==> config.mk <==
export PLATFORM = ihp-sg13g2
export DESIGN_NAME = keypad_scanner
export DESIGN_NICKNAME = d
export VERILOG_FILES = /design/src/rtl/keypad_pkg.sv /design/src/rtl/keypad_debounce.sv /design/src/rtl/keypad_scanner.sv
export SDC_FILE = /design/constraint.sdc
export NUM_CORES = 1
export LEC_CHECK = 0
export BUFFER_PORTS_ARGS = -buffer_cell sg13g2_buf_1
export CORE_UTILIZATION = 40
export DETAILED_ROUTE_END_ITERATION = 10
export PLACE_DENSITY_LB_ADDON = 0.05
export REMOVE_ABC_BUFFERS = 1
export SKIP_LAST_GASP = 1
export SLEW_MARGIN = 20
export SYNTH_ARGS = -nofsm -noshare
export SYNTH_HDL_FRONTEND = slang
export SYNTH_SLANG_ARGS = --single-unit
==> constraint.sdc <==
create_clock -name clk -period 1.57 [get_ports clk]
set_input_delay 0.157 -clock clk [delete_from_list [all_inputs] [get_ports clk]]
set_output_delay 0.157 -clock clk [all_outputs]
set_load 0.01 [all_outputs]
==> src/rtl/keypad_pkg.sv <==
// Shared types and constants for the 4x4 keypad scanner.
// Contents: FSM state enum, row drive patterns, key code type, and a helper
// that picks the lowest-index low column.
package keypad_pkg;

  typedef enum logic [1:0] {
    ST_SCAN        = 2'd0,
    ST_DEB_PRESS   = 2'd1,
    ST_HOLD        = 2'd2,
    ST_DEB_RELEASE = 2'd3
  } state_t;

  typedef logic [3:0] key_code_t;

  // Active-low row drive, indexed by row number.
  localparam logic [3:0] ROW_PATTERN [4] = '{4'b1110, 4'b1101, 4'b1011, 4'b0111};

  // col[0] has highest priority when several keys in a row are down.
  function automatic logic [1:0] low_col_idx(input logic [3:0] pat);
    if (!pat[0])      return 2'd0;
    else if (!pat[1]) return 2'd1;
    else if (!pat[2]) return 2'd2;
    else              return 2'd3;
  endfunction

endpackage

==> src/rtl/keypad_debounce.sv <==
// Scan tick generator plus equal-pattern (debounce) counter.
// Ports:
//   clk, rst_n : clock, async active-low reset (already release-synchronised)
//   i_clr      : clear the debounce count (priority over i_inc)
//   i_inc      : count this tick as a stable one (acts only with o_tick)
//   o_tick     : one-cycle pulse every SCAN_DIV clocks
//   o_last     : count is at DEBOUNCE_TICKS-1, so the next stable tick completes
module keypad_debounce #(
  parameter int SCAN_DIV       = 50000,
  parameter int DEBOUNCE_TICKS = 4
) (
  input  logic clk,
  input  logic rst_n,
  input  logic i_clr,
  input  logic i_inc,
  output logic o_tick,
  output logic o_last
);
  import keypad_pkg::*;

  localparam int DIV_W = (SCAN_DIV > 2) ? $clog2(SCAN_DIV) : 1;
  localparam int CNT_W = $clog2(DEBOUNCE_TICKS + 1);

  logic [DIV_W-1:0] r_div;
  logic [CNT_W-1:0] r_cnt;
  logic             w_wrap;

  assign w_wrap = (r_div == DIV_W'(SCAN_DIV - 1));
  assign o_tick = w_wrap;
  assign o_last = (r_cnt == CNT_W'(DEBOUNCE_TICKS - 1));

  always_ff @(posedge clk or negedge rst_n) begin
    if (!rst_n)      r_div <= '0;
    else if (w_wrap) r_div <= '0;
    else             r_div <= r_div + DIV_W'(1);
  end

  always_ff @(posedge clk or negedge rst_n) begin
    if (!rst_n)
      r_cnt <= '0;
    else if (i_clr)
      r_cnt <= '0;
    else if (i_inc && w_wrap && (r_cnt != CNT_W'(DEBOUNCE_TICKS)))
      r_cnt <= r_cnt + CNT_W'(1);
  end

endmodule

==> src/rtl/keypad_scanner.sv <==
// 4x4 keypad scanner with debounce and a valid/ready event output.
// Ports:
//   clk, rst_n           : clock, async active-low reset
//   col[3:0]  (in)       : active-low columns, asynchronous
//   row[3:0]  (out)      : active-low row drive, one bit low
//   key_code  (out)      : row*4 + col of the accepted key
//   key_valid (out)      : event pending, held until key_ready
//   key_ready (in)       : consumer accepts the event
//   key_down  (out)      : debounced key-held level
// Build option: KEYPAD_AUTOREPEAT_EN re-issues the held key every REPEAT_TICKS ticks.
//
// state          | meaning
// ST_SCAN        | rotating rows looking for a low column (frozen while an event is pending)
// ST_DEB_PRESS   | row frozen, waiting for the latched pattern to stay stable
// ST_HOLD        | key accepted and held
// ST_DEB_RELEASE | columns all high, waiting for the release to stay stable
module keypad_scanner #(
  parameter int SCAN_DIV       = 50000,
  parameter int DEBOUNCE_TICKS = 4,
  parameter int REPEAT_TICKS   = 200
) (
  input  logic       clk,
  input  logic       rst_n,
  input  logic [3:0] col,
  output logic [3:0] row,
  output logic [3:0] key_code,
  output logic       key_valid,
  input  logic       key_ready,
  output logic       key_down
);
  import keypad_pkg::*;

`ifdef KEYPAD_AUTOREPEAT_EN
  localparam bit AUTOREPEAT_EN = 1'b1;
`else
  localparam bit AUTOREPEAT_EN = 1'b0;
`endif
  localparam int RPT_W = $clog2(REPEAT_TICKS + 1);

  logic [1:0]       r_rst_sync;
  logic             w_rst_n;
  logic [3:0]       r_col_s1, r_col_s2;
  state_t           r_state, w_state_nxt;
  logic [1:0]       r_row_idx;
  logic [3:0]       r_pat;
  key_code_t        r_key_code;
  logic             r_key_valid, r_key_down;
  logic [RPT_W-1:0] r_rpt_cnt;
  logic             w_tick, w_last;
  logic             w_cnt_clr, w_cnt_inc, w_rotate, w_latch, w_accept, w_release;
  logic             w_rpt_tick, w_rpt_fire;

  // Reset asserts immediately, releases two clocks later on a clean edge.
  always_ff @(posedge clk or negedge rst_n) begin
    if (!rst_n) r_rst_sync <= 2'b00;
    else        r_rst_sync <= {r_rst_sync[0], 1'b1};
  end
  assign w_rst_n = r_rst_sync[1];

  always_ff @(posedge clk or negedge w_rst_n) begin
    if (!w_rst_n) begin
      r_col_s1 <= 4'hF;
      r_col_s2 <= 4'hF;
    end else begin
      r_col_s1 <= col;
      r_col_s2 <= r_col_s1;
    end
  end

  keypad_debounce #(
    .SCAN_DIV       (SCAN_DIV),
    .DEBOUNCE_TICKS (DEBOUNCE_TICKS)
  ) u_debounce (
    .clk    (clk),
    .rst_n  (w_rst_n),
    .i_clr  (w_cnt_clr),
    .i_inc  (w_cnt_inc),
    .o_tick (w_tick),
    .o_last (w_last)
  );

  always_ff @(posedge clk or negedge w_rst_n) begin
    if (!w_rst_n) r_state <= ST_SCAN;
    else          r_state <= w_state_nxt;
  end

  always_comb begin
    w_state_nxt = r_state;
    w_cnt_clr   = 1'b0;
    w_cnt_inc   = 1'b0;
    w_rotate    = 1'b0;
    w_latch     = 1'b0;
    w_accept    = 1'b0;
    w_release   = 1'b0;
    w_rpt_tick  = 1'b0;
    case (r_state)
      ST_SCAN: begin
        // A pending event freezes the scan so no second press can start.
        if (w_tick && !r_key_valid) begin
          if (r_col_s2 != 4'hF) begin
            w_latch     = 1'b1;
            w_cnt_clr   = 1'b1;
            w_state_nxt = ST_DEB_PRESS;
          end else begin
            w_rotate = 1'b1;
          end
        end
      end
      ST_DEB_PRESS: begin
        if (w_tick) begin
          if (r_col_s2 == r_pat) begin
            if (w_last) begin
              w_accept    = 1'b1;
              w_cnt_clr   = 1'b1;
              w_state_nxt = ST_HOLD;
            end else begin
              w_cnt_inc = 1'b1;
            end
          end else begin
            w_state_nxt = ST_SCAN;
          end
        end
      end
      ST_HOLD: begin
        if (w_tick) begin
          if (r_col_s2 == 4'hF) begin
            w_cnt_clr   = 1'b1;
            w_state_nxt = ST_DEB_RELEASE;
          end else begin
            w_rpt_tick = 1'b1;
          end
        end
      end
      ST_DEB_RELEASE: begin
        if (w_tick) begin
          if (r_col_s2 == 4'hF) begin
            if (w_last) begin
              w_release   = 1'b1;
              w_cnt_clr   = 1'b1;
              w_state_nxt = ST_SCAN;
            end else begin
              w_cnt_inc = 1'b1;
            end
          end else begin
            w_state_nxt = ST_HOLD;
          end
        end
      end
      default: w_state_nxt = ST_SCAN;
    endcase
  end

  assign w_rpt_fire = AUTOREPEAT_EN && w_rpt_tick && !r_key_valid &&
                      (r_rpt_cnt == RPT_W'(REPEAT_TICKS - 1));

  always_ff @(posedge clk or negedge w_rst_n) begin
    if (!w_rst_n) begin
      r_row_idx   <= 2'd0;
      r_pat       <= 4'hF;
      r_key_code  <= '0;
      r_key_valid <= 1'b0;
      r_key_down  <= 1'b0;
      r_rpt_cnt   <= '0;
    end else begin
      if (w_rotate) r_row_idx <= r_row_idx + 2'd1;
      if (w_latch)  r_pat <= r_col_s2;
      if (w_accept) r_key_code <= {r_row_idx, low_col_idx(r_pat)};

      if (w_accept)       r_key_down <= 1'b1;
      else if (w_release) r_key_down <= 1'b0;

      if (w_accept || w_rpt_fire)      r_key_valid <= 1'b1;
      else if (r_key_valid && key_ready) r_key_valid <= 1'b0;

      // Outside HOLD the count sits at zero, so every entry to HOLD starts fresh.
      if (r_state != ST_HOLD)
        r_rpt_cnt <= '0;
      else if (w_rpt_tick)
        r_rpt_cnt <= (r_rpt_cnt == RPT_W'(REPEAT_TICKS - 1)) ? '0 : r_rpt_cnt + RPT_W'(1);
    end
  end

  assign row       = ROW_PATTERN[r_row_idx];
  assign key_code  = r_key_code;
  assign key_valid = r_key_valid;
  assign key_down  = r_key_down;

endmodule

# [Yosys cells after proc, flatten, opt, wreduce, memory -nomap -nowiden]
# Index checks and enable logic that the tools add are counted.
[totals] register_bits=43 latchBits=0 ram_bits=0 mem_bits_ro=0 input_bits=7 out_inout_bits=10 word_cells=89 memories=0
[classes] n_addsub=3 mul=0 div=0 n_lt_le_gt_ge=1 eq_ne=17 shift=0 n_mux=46 bitwise_logic=1 n_reduce_logical=10
[op_table] cell="two-way mux 1 bit" count=25
[op_table] cell="two-way mux 2 bit" count=12
[op_table] cell="adder 16 x 1 -> 16 bit (second input constant)" count=1
[op_table] cell="== test 16 bit (second input constant)" count=1
[op_table] cell="two-way mux 16 bit" count=1
[op_table] cell="binary-select mux 4 bit (select 2 bit)" count=1
[op_table] cell="two-way mux 4 bit" count=2
[op_table] cell="case mux 2 bit (4 select lines)" count=1
[op_table] cell="AND reduction 8 bit" count=1
[op_table] cell="two-way mux 3 bit" count=2
[op_table] cell="inequality test 2 x 1 -> 1 bit (second input constant)" count=3
[op_table] cell="inequality test 2 bit (second input constant)" count=3
[op_table] cell="inequality test 3 x 2 -> 1 bit (second input constant)" count=2
[op_table] cell="nonzero test 2 bit" count=3
[op_table] cell="== test 2 bit (second input constant)" count=2
[op_table] cell="== test 4 bit" count=1
[op_table] cell="== test 4 bit (second input constant)" count=1
[op_table] cell="logical AND 1 bit" count=4
[op_table] cell="inequality test 4 bit (second input constant)" count=1
[op_table] cell="case mux 1 bit (4 select lines)" count=1
[op_table] cell="adder 3 x 1 -> 3 bit (second input constant)" count=1
[op_table] cell="== test 3 x 2 -> 1 bit (second input constant)" count=1
[op_table] cell="greater-or-equal comparator 3 bit (second input constant)" count=1
[op_table] cell="inequality test 3 bit (second input constant)" count=1
[op_table] cell="other kinds (6)" count=6

# [Longest topological paths before layout]
# Gate-level depths: netlist (run 1).
[logic_depth] word_depth=9 mapped_depth=7 depth_no_buf=5

# [Cells and area by module]
# Synthesis (run 1) repeated with hierarchy kept, for this count alone.
[hier_totals] hier_cells=173 hier_area_um2=3523.5
[modules_own_cells] module="keypad_scanner" instances=1 cells_per_inst=80 area_per_inst_um2=1798.0 seq_area_each_um2=1175.7
[modules_own_cells] module="keypad_debounce" instances=1 cells_per_inst=93 area_per_inst_um2=1725.5 seq_area_each_um2=930.8

# [Worst setup path before layout (run 1)]
# Ideal clock, no wire load.
[synth_path] path_type="reg-to-reg" startpoint="register u_debounce.r_div[0]" endpoint="register r_key_code[0] (netlist: key_code[0])" setup_time_ns=0.118 arrival_time_ns=1.165 required_time_ns=1.452 path_slack_ns=0.287 stages_incl_launch_ff=8 n_path_buf=2 period_less_slack_ns=1.283 path_cell_list="dfrbpq_1 and4_1 buf_8 and4_2 nand4_1 or2_1 buf_4 mux2_1"
[synth_between] elab_chain_cells=3
[synth_rtl] element="start: declaration" line="keypad_debounce.sv:24" source="logic [DIV_W-1:0] r_div;"
[synth_rtl] element="start signal: assignment" line="keypad_debounce.sv:35" source="else r_div <= r_div + DIV_W'(1);"
[synth_rtl] element="== test 16 bit" line="keypad_debounce.sv:28" source="assign w_wrap = (r_div == DIV_W'(SCAN_DIV - 1));"
[synth_rtl] element="two-way mux 1 bit" line="keypad_scanner.sv:110" source="if (w_tick) begin"
[synth_rtl] element="two-way mux 1 bit" line="keypad_scanner.sv:96" source="case (r_state)"
[synth_rtl] element="end signal: assignment" line="keypad_scanner.sv:167" source="if (w_accept) r_key_code <= {r_row_idx, low_col_idx(r_pat)};"
[synth_rtl] element="end: declaration" line="keypad_scanner.sv:46" source="key_code_t r_key_code;"
# Every way passes these cells.
# A chain may end at the register's enable or synchronous reset.

# [Final worst setup path (run 1)]
[layout_path] startpoint="register u_debounce.r_div[0]" endpoint="register r_key_code[1] (netlist: key_code[1])"
# Same word-level chain as after synthesis.

==> results of run 1 <==
-- per-stage QoR --
step	instance area [um2]	util [%]	total power, uW	cells	hold slack, ns
after floorplan	3460	-	1510	173	0.184
after global placement	3640	43.1	1520	198	0.186
after detailed placement	3640	43.1	1520	198	0.184
final	3800	45.0	1970	212	0.0288
after CTS	3800	45.0	1990	212	0.0167
after global routing	3800	45.0	2040	212	0.00454
-- flip-flops by register name (all words and copies together) (netlist names) --
name,flops
r_row_idx,2
r_state,2
u_debounce.r_div,16
key_valid,1
r_rst_sync,2
r_col_s2,4
key_down,1
key_code,4
u_debounce.r_cnt,3
r_pat,4
r_col_s1,4
-- critical path, stage by stage, from the launching register on --
cell	delay, ns
dfrbpq_1	0.23
and4_1	0.26
and4_2	0.25
nand4_1	0.19
or2_2	0.24
mux2_1	0.15
-- worst min-delay path by stage --
stage	to	slack [ns]
3_5_place_dp	r_col_s2[2]	0.18
3_3_place_gp	r_col_s2[3]	0.19
5_1_grt	r_col_s1[2]	0.005
2_1_floorplan	r_col_s2[0]	0.18
6_report	r_col_s1[2]	0.03
4_1_cts	r_col_s1[2]	0.02
-- area by class of cell --
| type | count | area [um2] | share of cell area, % |
|---|---|---|---|
| sequential | 43 | 2110 | 55.4 |
| multi-input combinational | 112 | 1260 | 33.1 |
| timing repair buffer | 25 | 181 | 4.77 |
| clock buffer | 9 | 131 | 3.44 |
| inverter | 17 | 92.5 | 2.43 |
| clock inverter | 5 | 27.2 | 0.716 |
| tie | 1 | 7.26 | 0.191 |
-- kinds of logic after synthesis --
logic type,count (synthesis)
xor gates and xnor gates,20
other,1
and+or+nand+nor,68
DFF,43
buffers and inverters,20
AOI/OAI and AO/OA,13
muxes,11
-- metal layers --
metal	vias to the layer above	wire length, um
Metal1	697	-
Metal2	557	2440
Metal3	10	2230
Metal4	2	43
Metal5	-	19
-- Yosys cell counts --
| cell | count | area share (%) |
|---|---|---|
| a21o_1 | 1 | 0.36 |
| a21oi_1 | 4 | 1.0 |
| a221oi_1 | 3 | 1.2 |
| a22oi_1 | 1 | 0.31 |
| and2_1 | 4 | 1.0 |
| and4_1 | 1 | 0.41 |
| and4_2 | 1 | 0.47 |
| buf_1 | 1 | 0.21 |
| buf_4 | 1 | 0.41 |
| buf_8 | 1 | 0.67 |
| dfrbpq_1 | 43 | 60 |
| inv_1 | 17 | 2.6 |
| mux2_1 | 11 | 5.7 |
| nand2_1 | 16 | 3.3 |
| nand2b_1 | 1 | 0.26 |
| nand3_1 | 5 | 1.3 |
| nand4_1 | 5 | 1.6 |
| nor2_1 | 18 | 3.7 |
| nor3_1 | 5 | 1.3 |
| nor3_2 | 1 | 0.47 |
| nor4_1 | 3 | 0.93 |
| nor4_2 | 2 | 1.2 |
| o21ai_1 | 4 | 1.0 |
| or2_1 | 4 | 1.0 |
| or4_1 | 2 | 0.83 |
| tiehi | 1 | 0.21 |
| xnor2_1 | 11 | 4.6 |
| xor2_1 | 9 | 3.7 |
-- power breakdown --
part           switching (uW)  internal, uW
combinational            18.5          8.08
clock                     245           220
sequential               5.41          1470
total                     269          1700
-- timing repair --
item,4_1_cts,5_1_grt
resized for setup,0,1
endpoints found under the hold margin,0,0
endpoints found under the setup margin,0,1
hold buffers,0,0
==> impl_metrics.tcl, run 1 <==
set metrics [dict create \
    drv_cap 0 \
    numClockSinks 43 \
    io_buffer_count 16 \
    cts_max_path_buffers 2 \
    syn_area_um2 3510 \
    final_common_cell "dfrbpq_1" \
    grt_usage_pct 4.36 \
    nFillCells 501 \
    fmax_mhz 698 \
    cp_data_required_time_ns 1.68 \
    seq_area_frac_synth_pct 60.1 \
    vias 1266 \
    core-area_um2 8450 \
    endpoint_kind "flop" \
    yosysWarningCount 1 \
    setup.worst_path.end "key_code[1]" \
    synthCells 176 \
    clock-root-buffer "buf_4" \
    cts_setup_buffers 0 \
    pre_cts_slack_ns 0.139 \
    grt_pass1_vias 1366 \
    r2r-start "u_debounce.r_div[0]" \
    hold_violations 0 \
    final.setup_skew_ns 0.00609 \
    metal4_usage_pct 0 \
    drt_iter0_drc 79 \
    ant_nets 0 \
    rsz0062_at_grt "false" \
    finalSetupTns_ns 0 \
    initial_core_util_pct 41.5 \
    worstPathArrival_ns 1.55 \
    htree_levels 3 \
    avgSynthCellArea_um2 19.9 \
    num_antenna_cells 0 \
    ys_seq_elements 43 \
    place.gp.congestion 0.474 \
    r2r_end "key_code[1]" \
    worstMarginPinSlew_ns 0.270 \
    die_h_um 129 \
    drive_above_1_share_pct 6.60 \
    p_leak_uw 0.304 \
    startpoint "u_debounce.r_div[0]" \
    synthSimpleGateAreaFrac_pct 17.8 \
    fin_crit_sh_pct 91.2 \
    ir_drop_mv 3.16 \
    path_max_fanout 7 \
    tritoncts "built" \
    post_drt_wl_per_cell_um 22.3 \
    clk_latency_ns 0.23 \
    drv_fanout 0 \
    grt_max_degree 9 \
    fp.dieW_um 129 \
    synth_comb_area_leader "simple AND/OR/NAND/NOR gates" \
    use_metal3_pct 7.06 \
    drtPass1Iterations 4 \
    vias_per_cell 5.97 \
    grt-ovfl-total 0 \
    taps 0 \
    wl_um 4730 \
    finalMaxSlewViolations 0 \
    fin_crit_ns 1.43 \
    layout_common_cells "dfrbpq_1, buf_1, inv_1, nor2_1, nand2_1" \
    ff2ff_setup_slack_ns 0.14 \
    setup_slack_ns 0.138 \
    grt.busiest_layer "Metal2" \
    synthXorXnorAreaFrac_pct 8.28 \
    area_growth_pct 8.43 \
    worstHoldStart "col[2]" \
    min_path_type "in -> reg" \
    clkTransAtPathRegs_ns 0.05 \
    final_net_count 216 \
    cellPowerDensity_nw_per_um2 518 \
    synth_compound_area_share_pct 3.98 \
    synth.mux.area_fraction_pct 5.69 \
    cts_buffers 9 \
    dp_hpwl_um 3500 \
    grt_pass1_wl_um 7690 \
    slew_headroom_pct 89.2 \
    ys_types 28 \
    hold_depth 2 \
    route.detailed.drc 0 \
    rows 24 \
    ios 17 \
    die-area_um2 16500 \
    outcome "completed" \
    cp-start-kind "flop" \
    use_metal2_pct 10.8 \
    antenna_found_initial 0 \
    path_class "reg -> reg" \
    setup_viol 0 \
    r2r_cells 5 \
]
Power figures use the tool's default switching activity.
==> run 2: changes to the inputs <==
--- a/config.mk
+++ b/config.mk
@@ -5,8 +5,10 @@
 export SDC_FILE = /design/constraint.sdc
 export NUM_CORES = 1
 export LEC_CHECK = 0
+export ABC_AREA = 1
 export BUFFER_PORTS_ARGS = -buffer_cell sg13g2_buf_1
 export CORE_UTILIZATION = 40
+export CTS_CLUSTER_SIZE = 4
 export DETAILED_ROUTE_END_ITERATION = 10
 export PLACE_DENSITY_LB_ADDON = 0.05
 export REMOVE_ABC_BUFFERS = 1
==> impl_metrics.tcl, run 2 <==
set metrics [dict create \
    ys_types 23 \
    grt_max_degree 9 \
    largest_register "u_debounce.r_div" \
    vias_per_cell 5.84 \
    yosysTopAreaCellShare_pct 60.8 \
    grt_usage_pct 4.53 \
    drv_cap 0 \
    final_util_pct 45.4 \
    fin_cells 236 \
    grt-ovfl-total 0 \
    layout_common_cells "dfrbpq_1, inv_1, buf_1, nand2_1, nor2_1" \
    yosysWarningCount 1 \
    endpoint_kind "flop" \
    grt_pass1_wl_um 8190 \
    final.setup_skew_ns 0.00396 \
    path_max_fanout 7 \
    yosysTopAreaCell "dfrbpq_1" \
    sw_frac_of_total_pct 13.4 \
    clockPowerShare_pct 23.6 \
    dp_hpwl_um 3770 \
    outcome "completed" \
    slew_headroom_pct 89.2 \
    whs_ns 0.0371 \
    grt_pass1_vias 1443 \
    synth_ff_type "dfrbpq_1" \
    fin_crit_ns 1.41 \
    drive_above_1_share_pct 7.20 \
    min_path_type "in -> reg" \
    r2r-start "u_debounce.r_div[0]" \
    power_frac_comb_pct 1.3 \
    rows 24 \
    clock-root-buffer "buf_4" \
    pre_cts_slack_ns 0.138 \
    worstPathArrival_ns 1.52 \
    internal_power_uw 1700 \
    synth_commonest_cells "dfrbpq_1, inv_1, nand2_1" \
    cts_max_path_buffers 2 \
    wl_um 4780 \
    vias 1378 \
    p_leak_uw 0.298 \
    num_antenna_cells 0 \
    initial_core_util_pct 41.2 \
    rsz0062_at_grt "false" \
    startpoint "u_debounce.r_div[0]" \
    fin_crit_sh_pct 89.8 \
    p_switching_uw 263 \
    route.detailed.drc 0 \
    numClockSinks 43 \
    r2r_cells 9 \
    finalMaxSlewViolations 0 \
    cts_buffers 9 \
    synthCells 195 \
    clk_latency_ns 0.22 \
    nFillCells 516 \
    cellPowerDensity_nw_per_um2 514 \
    post_drt_wl_per_cell_um 20.3 \
    area_growth_pct 10.3 \
    ctsResizeCount 0 \
    htree_levels 3 \
    ys_top_cells_by_area "dfrbpq_1, nand2_1, inv_1, xnor2_1, o21ai_1" \
    ant_nets 0 \
    hold_end "r_col_s1[1]" \
    core-area_um2 8400 \
    path_class "reg -> reg" \
    die-area_um2 16400 \
    drv_fanout 0 \
    ys_seq_elements 43 \
    io_buffer_count 16 \
    cp-start-kind "flop" \
    drtPass1Iterations 4 \
    synth_most_common_cell "dfrbpq_1" \
    r2r_end "u_debounce.r_div[15]" \
    taps 0 \
    hold_violations 0 \
    ir_drop_mv 5.33 \
    fmax_mhz 710 \
    place.gp.congestion 0.476 \
    antenna_found_initial 0 \
    setup_slack_ns 0.161 \
    hold_depth 2 \
    worstMarginPinSlew_ns 0.271 \
    tritoncts "built" \
    place_inst 221 \
    final_common_cell "dfrbpq_1" \
    ios 17 \
    worstHoldStart "col[1]" \
    fp.dieW_um 128 \
    ff2ff_setup_slack_ns 0.16 \
    seq_area_frac_synth_pct 60.8 \
    cp_data_required_time_ns 1.68 \
    finalSetupTns_ns 0 \
    drt_iter0_drc 82 \
    setup_viol 0 \
    pwr-share-seq_pct 75.2 \
    largest_register_ffs 16 \
    syn_area_um2 3460 \
    avgSynthCellArea_um2 17.8 \
    clkTransAtPathRegs_ns 0.05 \
    final_net_count 240 \
    die_h_um 128 \
]
-- run 2: cell count changes after synthesis, sizes merged, moves of 3 or more --
| cell | previous run | this run |
|---|---|---|
| or2 | 4 | 1 |
| and2 | 4 | 1 |
| o21ai | 4 | 13 |
| nor4 | 5 | 8 |
| inv | 17 | 29 |
| xor2 | 9 | 3 |
| mux2 | 11 | 4 |
| nor2b | 0 | 6 |
| nand3 | 5 | 9 |
| nand2 | 16 | 29 |
-- run 2: critical path, cell delays in order, from the launching register on --
cell      delay [ns]
dfrbpq_1        0.21
nand2_2         0.09
nor3_2          0.20
nand4_1         0.19
nor3_2          0.12
nand3_1         0.13
nor3_2          0.15
nand2_2         0.09
nand2_2         0.04
nor2b_2         0.09
-- run 2: area by class of cell --
class                      count  area, um2  area share [%]
inverter                      29        158            4.13
sequential                    43       2110            55.2
tie                            1       7.26           0.190
timing repair buffer          29        212            5.56
clock buffer                   9        131            3.42
multi-input combinational    120       1180            30.8
clock inverter                 5       27.2           0.713
-- run 2: worst max path at each step --
stage | to | slack [ns]
CTS | key_code[2] | 0.12
global placement | r_pat[3] | 0.20
detailed placement | key_code[2] | 0.14
finish | u_debounce.r_div[15] | 0.16
global route | u_debounce.r_div[15] | 0.003
floorplan | u_debounce.r_div[15] | 0.11
-- run 2: cells by family (layout without fill, tap and decap cells) --
logic type / Yosys count / count (layout) / share of synthesized area [%]
and+or+nand+nor: 84 / 84 / 21.3
DFF: 43 / 43 / 60.8
other: 1 / 1 / 0.210
xor gates and xnor gates: 13 / 13 / 5.45
AOI/OAI and AO/OA: 19 / 19 / 5.14
buffers and inverters: 31 / 72 / 4.98
muxes: 4 / 4 / 2.10
-- run 2: stage by stage --
| step | area, um2 | total power, uW |
|---|---|---|
| 4_1_cts | 3810 | 1980 |
| 3_3_place_gp | 3650 | 1520 |
| 5_1_grt | 3820 | 2020 |
| 6_report | 3820 | 1960 |
| 3_5_place_dp | 3650 | 1520 |
| 2_1_floorplan | 3450 | 1510 |
-- run 2: per-layer routing --
| metal | routed length (um) | GRT usage [%] |
|---|---|---|
| Metal2 | 2420 | 10.4 |
| Metal3 | 2270 | 7.91 |
| Metal4 | 86 | 0.0584 |
| Metal5 | 0 | 0 |
-- run 2: repair_timing --
action / 4_1_cts / 5_1_grt
setup endpoints to repair: 0 / 10
hold buffers: 0 / 0
setup buffers: 0 / 1
-- run 2: power by group through the flow --
stage | Combinational, uW | Clock [uW] | Sequential, uW
floorplan | 4.79 | 0 | 1500
global placement | 24.8 | 0 | 1490
detailed placement | 25.6 | 0 | 1490
CTS | 25.7 | 480 | 1470
global route | 29.0 | 520 | 1470
finish | 24.9 | 462 | 1470
==> run 3: changes to the inputs <==
--- a/config.mk
+++ b/config.mk
@@ -7,7 +7,7 @@
 export LEC_CHECK = 0
 export ABC_AREA = 1
 export BUFFER_PORTS_ARGS = -buffer_cell sg13g2_buf_1
-export CORE_UTILIZATION = 40
+export CORE_UTILIZATION = 30
 export CTS_CLUSTER_SIZE = 4
 export DETAILED_ROUTE_END_ITERATION = 10
 export PLACE_DENSITY_LB_ADDON = 0.05
@@ -16,4 +16,6 @@
 export SLEW_MARGIN = 20
 export SYNTH_ARGS = -nofsm -noshare
 export SYNTH_HDL_FRONTEND = slang
+export SYNTH_HIERARCHICAL = 1
 export SYNTH_SLANG_ARGS = --single-unit
+export TNS_END_PERCENT = 10
==> impl_metrics.tcl, run 3 <==
set metrics [dict create \
    drtPass1Iterations 4 \
    worstPathCellList "inv_1, nand2_1, nor3_1, nand4_1, inv_2, inv_1, nor3_2, nand2_2, nand3_1, nand3_1, nand2_1, inv_1, o21ai_1, a21oi_1" \
    grt_max_degree 9 \
    grt_pass1_wl_um 8450 \
    yosysWarningCount 4 \
    fmax_mhz 713 \
    min_path_type "in -> reg" \
    grt_pass1_vias 1350 \
    drt_iter0_drc 31 \
    final_util_pct 34.7 \
    ys_top_cells_by_area "dfrbpq_1, nand2_1, inv_1, xnor2_1, o21ai_1" \
    grt_usage_pct 3.83 \
    numClockSinks 43 \
    ios 17 \
    finalSetupTns_ns 0 \
    htree_levels 3 \
    worstMarginPinSlew_ns 0.229 \
    cp-start-kind "flop" \
    crit_path_max_incr_delay_ns 0.20 \
    drv_fanout 0 \
    tritoncts "built" \
    synthCells 203 \
    die_h_um 144 \
    post_drt_wl_per_cell_um 20.6 \
    cpMostUsedCell "inv_1" \
    path_delay_family "simple AND/OR/NAND/NOR gates" \
    final.setup_skew_ns 0.00610 \
    io_buffer_count 16 \
    antenna_found_initial 0 \
    slew_headroom_pct 90.8 \
    ant_nets 0 \
    seq_area_frac_synth_pct 59.6 \
    clock-root-buffer "buf_4" \
    clk_latency_ns 0.23 \
    pre_cts_slack_ns 0.125 \
    vias 1361 \
    cp_data_required_time_ns 1.68 \
    endpoint_kind "flop" \
    num_antenna_cells 0 \
    synth_ff_type "dfrbpq_1" \
    drv_cap 0 \
    rows 28 \
    avgSynthCellArea_um2 17.4 \
    layout_common_cells "dfrbpq_1, nand2_1, inv_1, buf_1, o21ai_1" \
    ys_types 27 \
    syn_area_um2 3530 \
    setup_slack_ns 0.167 \
    yosysTopAreaCell "dfrbpq_1" \
    final_net_count 254 \
    dp_hpwl_um 3950 \
    wl_um 5150 \
    vias_per_cell 5.44 \
    fin_crit_sh_pct 89.3 \
    taps 0 \
    ys_seq_elements 43 \
    synth_commonest_cells "dfrbpq_1, nand2_1, inv_1" \
    drive_above_1_share_pct 13.6 \
    cts_max_path_buffers 2 \
    largest_register_ffs 16 \
    whs_ns 0.0360 \
    yosysTopAreaCellShare_pct 59.6 \
    nFillCells 747 \
    die-area_um2 20600 \
    critPathSlowestCell "dfrbpq_1" \
    outcome "completed" \
    cellPowerDensity_nw_per_um2 498 \
    finalMaxSlewViolations 0 \
    initial_core_util_pct 30.9 \
    setup_viol 0 \
    clkTransAtPathRegs_ns 0.04 \
    cts_buffers 9 \
    area_growth_pct 12.3 \
    core-area_um2 11400 \
    path_class "reg -> reg" \
    synth_most_common_cell "dfrbpq_1" \
    grt-ovfl-total 0 \
    fp.dieW_um 144 \
    hold_violations 0 \
    place.gp.congestion 0.446 \
    route.detailed.drc 0 \
    largest_register "u_debounce/r_div" \
    path_max_fanout 4 \
    fin_crit_ns 1.40 \
    final_common_cell "dfrbpq_1" \
    crit_buf_inv 4 \
    ff2ff_setup_slack_ns 0.17 \
    p_leak_uw 0.480 \
    rsz0062_at_grt "true" \
    worstPathArrival_ns 1.52 \
    ir_drop_mv 3.18 \
]
run 3: changes by cell type in the layout (fill, tap and decap cells not counted), moves of 4 or more:
cell and delta:
nand2_1 +11, nor4_1 -7, nor2_1 -6, a21oi_1 +5
inv_4 +4, mux2_1 -4
run 3: logic make-up after synthesis:
family                 after synthesis  share of synthesized area [%]
flip-flops                          43                           59.6
AND/OR/NAND/NOR                     89                           22.6
AO/OA/AOI/OAI                       25                           6.78
buffers and inverters               34                           6.31
XOR/XNOR                            11                           4.52
other                                1                          0.205
run 3: where the power goes:
| part | internal [uW] | switching (uW) |
|---|---|---|
| registers | 1470 | 7.45 |
| logic | 12.9 | 18.8 |
| clock network | 220 | 248 |
| total | 1700 | 274 |
run 3: repair_timing:
item                                    4_1_cts  5_1_grt
setup buffers                                 0        1
endpoints found under the setup margin        0        4
hold buffers                                  0        3
gates resized for setup                       0        2
hold endpoints to repair                      0        3
run 3: cell type report:
class	count	area [um2]	share of cell area, %
Sequential cell	43	2110	53.1
Multi-Input combinational cell	125	1200	30.3
Clock buffer	9	131	3.29
Timing Repair Buffer	33	270	6.81
Tie cell	1	7.26	0.183
Inverter	34	225	5.67
Clock inverter	5	27.2	0.686
run 3: worst reg2reg max path, delay by kind of cell (launching register included):
kind / cells / stage delay, ns
simple gates: 8 / 0.77
flops: 1 / 0.20
compound gates: 2 / 0.09
buf+inv: 4 / 0.24
run 3: routing by layer:
metal   routed length (um)  global-route usage (%)  vias up
Metal4                  76                       0        0
Metal1                   -                       -      773
Metal5                   0                       0        -
Metal2                2900                    10.1      574
Metal3                2170                    5.71       14
run 3: final timing paths:
| path | cells after the start | endpoint | startpoint |
|---|---|---|---|
| worst max-delay path | 14 | u_debounce/r_cnt[2] | u_debounce/r_div[7] |
| worst min-delay path | 2 | r_col_s1[0] | col[0] |
| worst max register to register | 14 | u_debounce/r_cnt[2] | u_debounce/r_div[7] |
| worst min register to register | 0 | r_col_s2[3] | r_col_s1[3] |
| max in group asynchronous | 2 | r_col_s1[3] | r_rst_sync[1] |
| min in group asynchronous | 1 | r_rst_sync[0] | rst_n |
run 3: per-stage QoR:
step	cell area, um2	cells	power (uW)
after CTS	3900	246	2010
after floorplan	3530	203	1510
final	3970	250	1980
after global placement	3750	232	1520
after global routing	3970	250	2060
after detailed placement	3750	232	1520
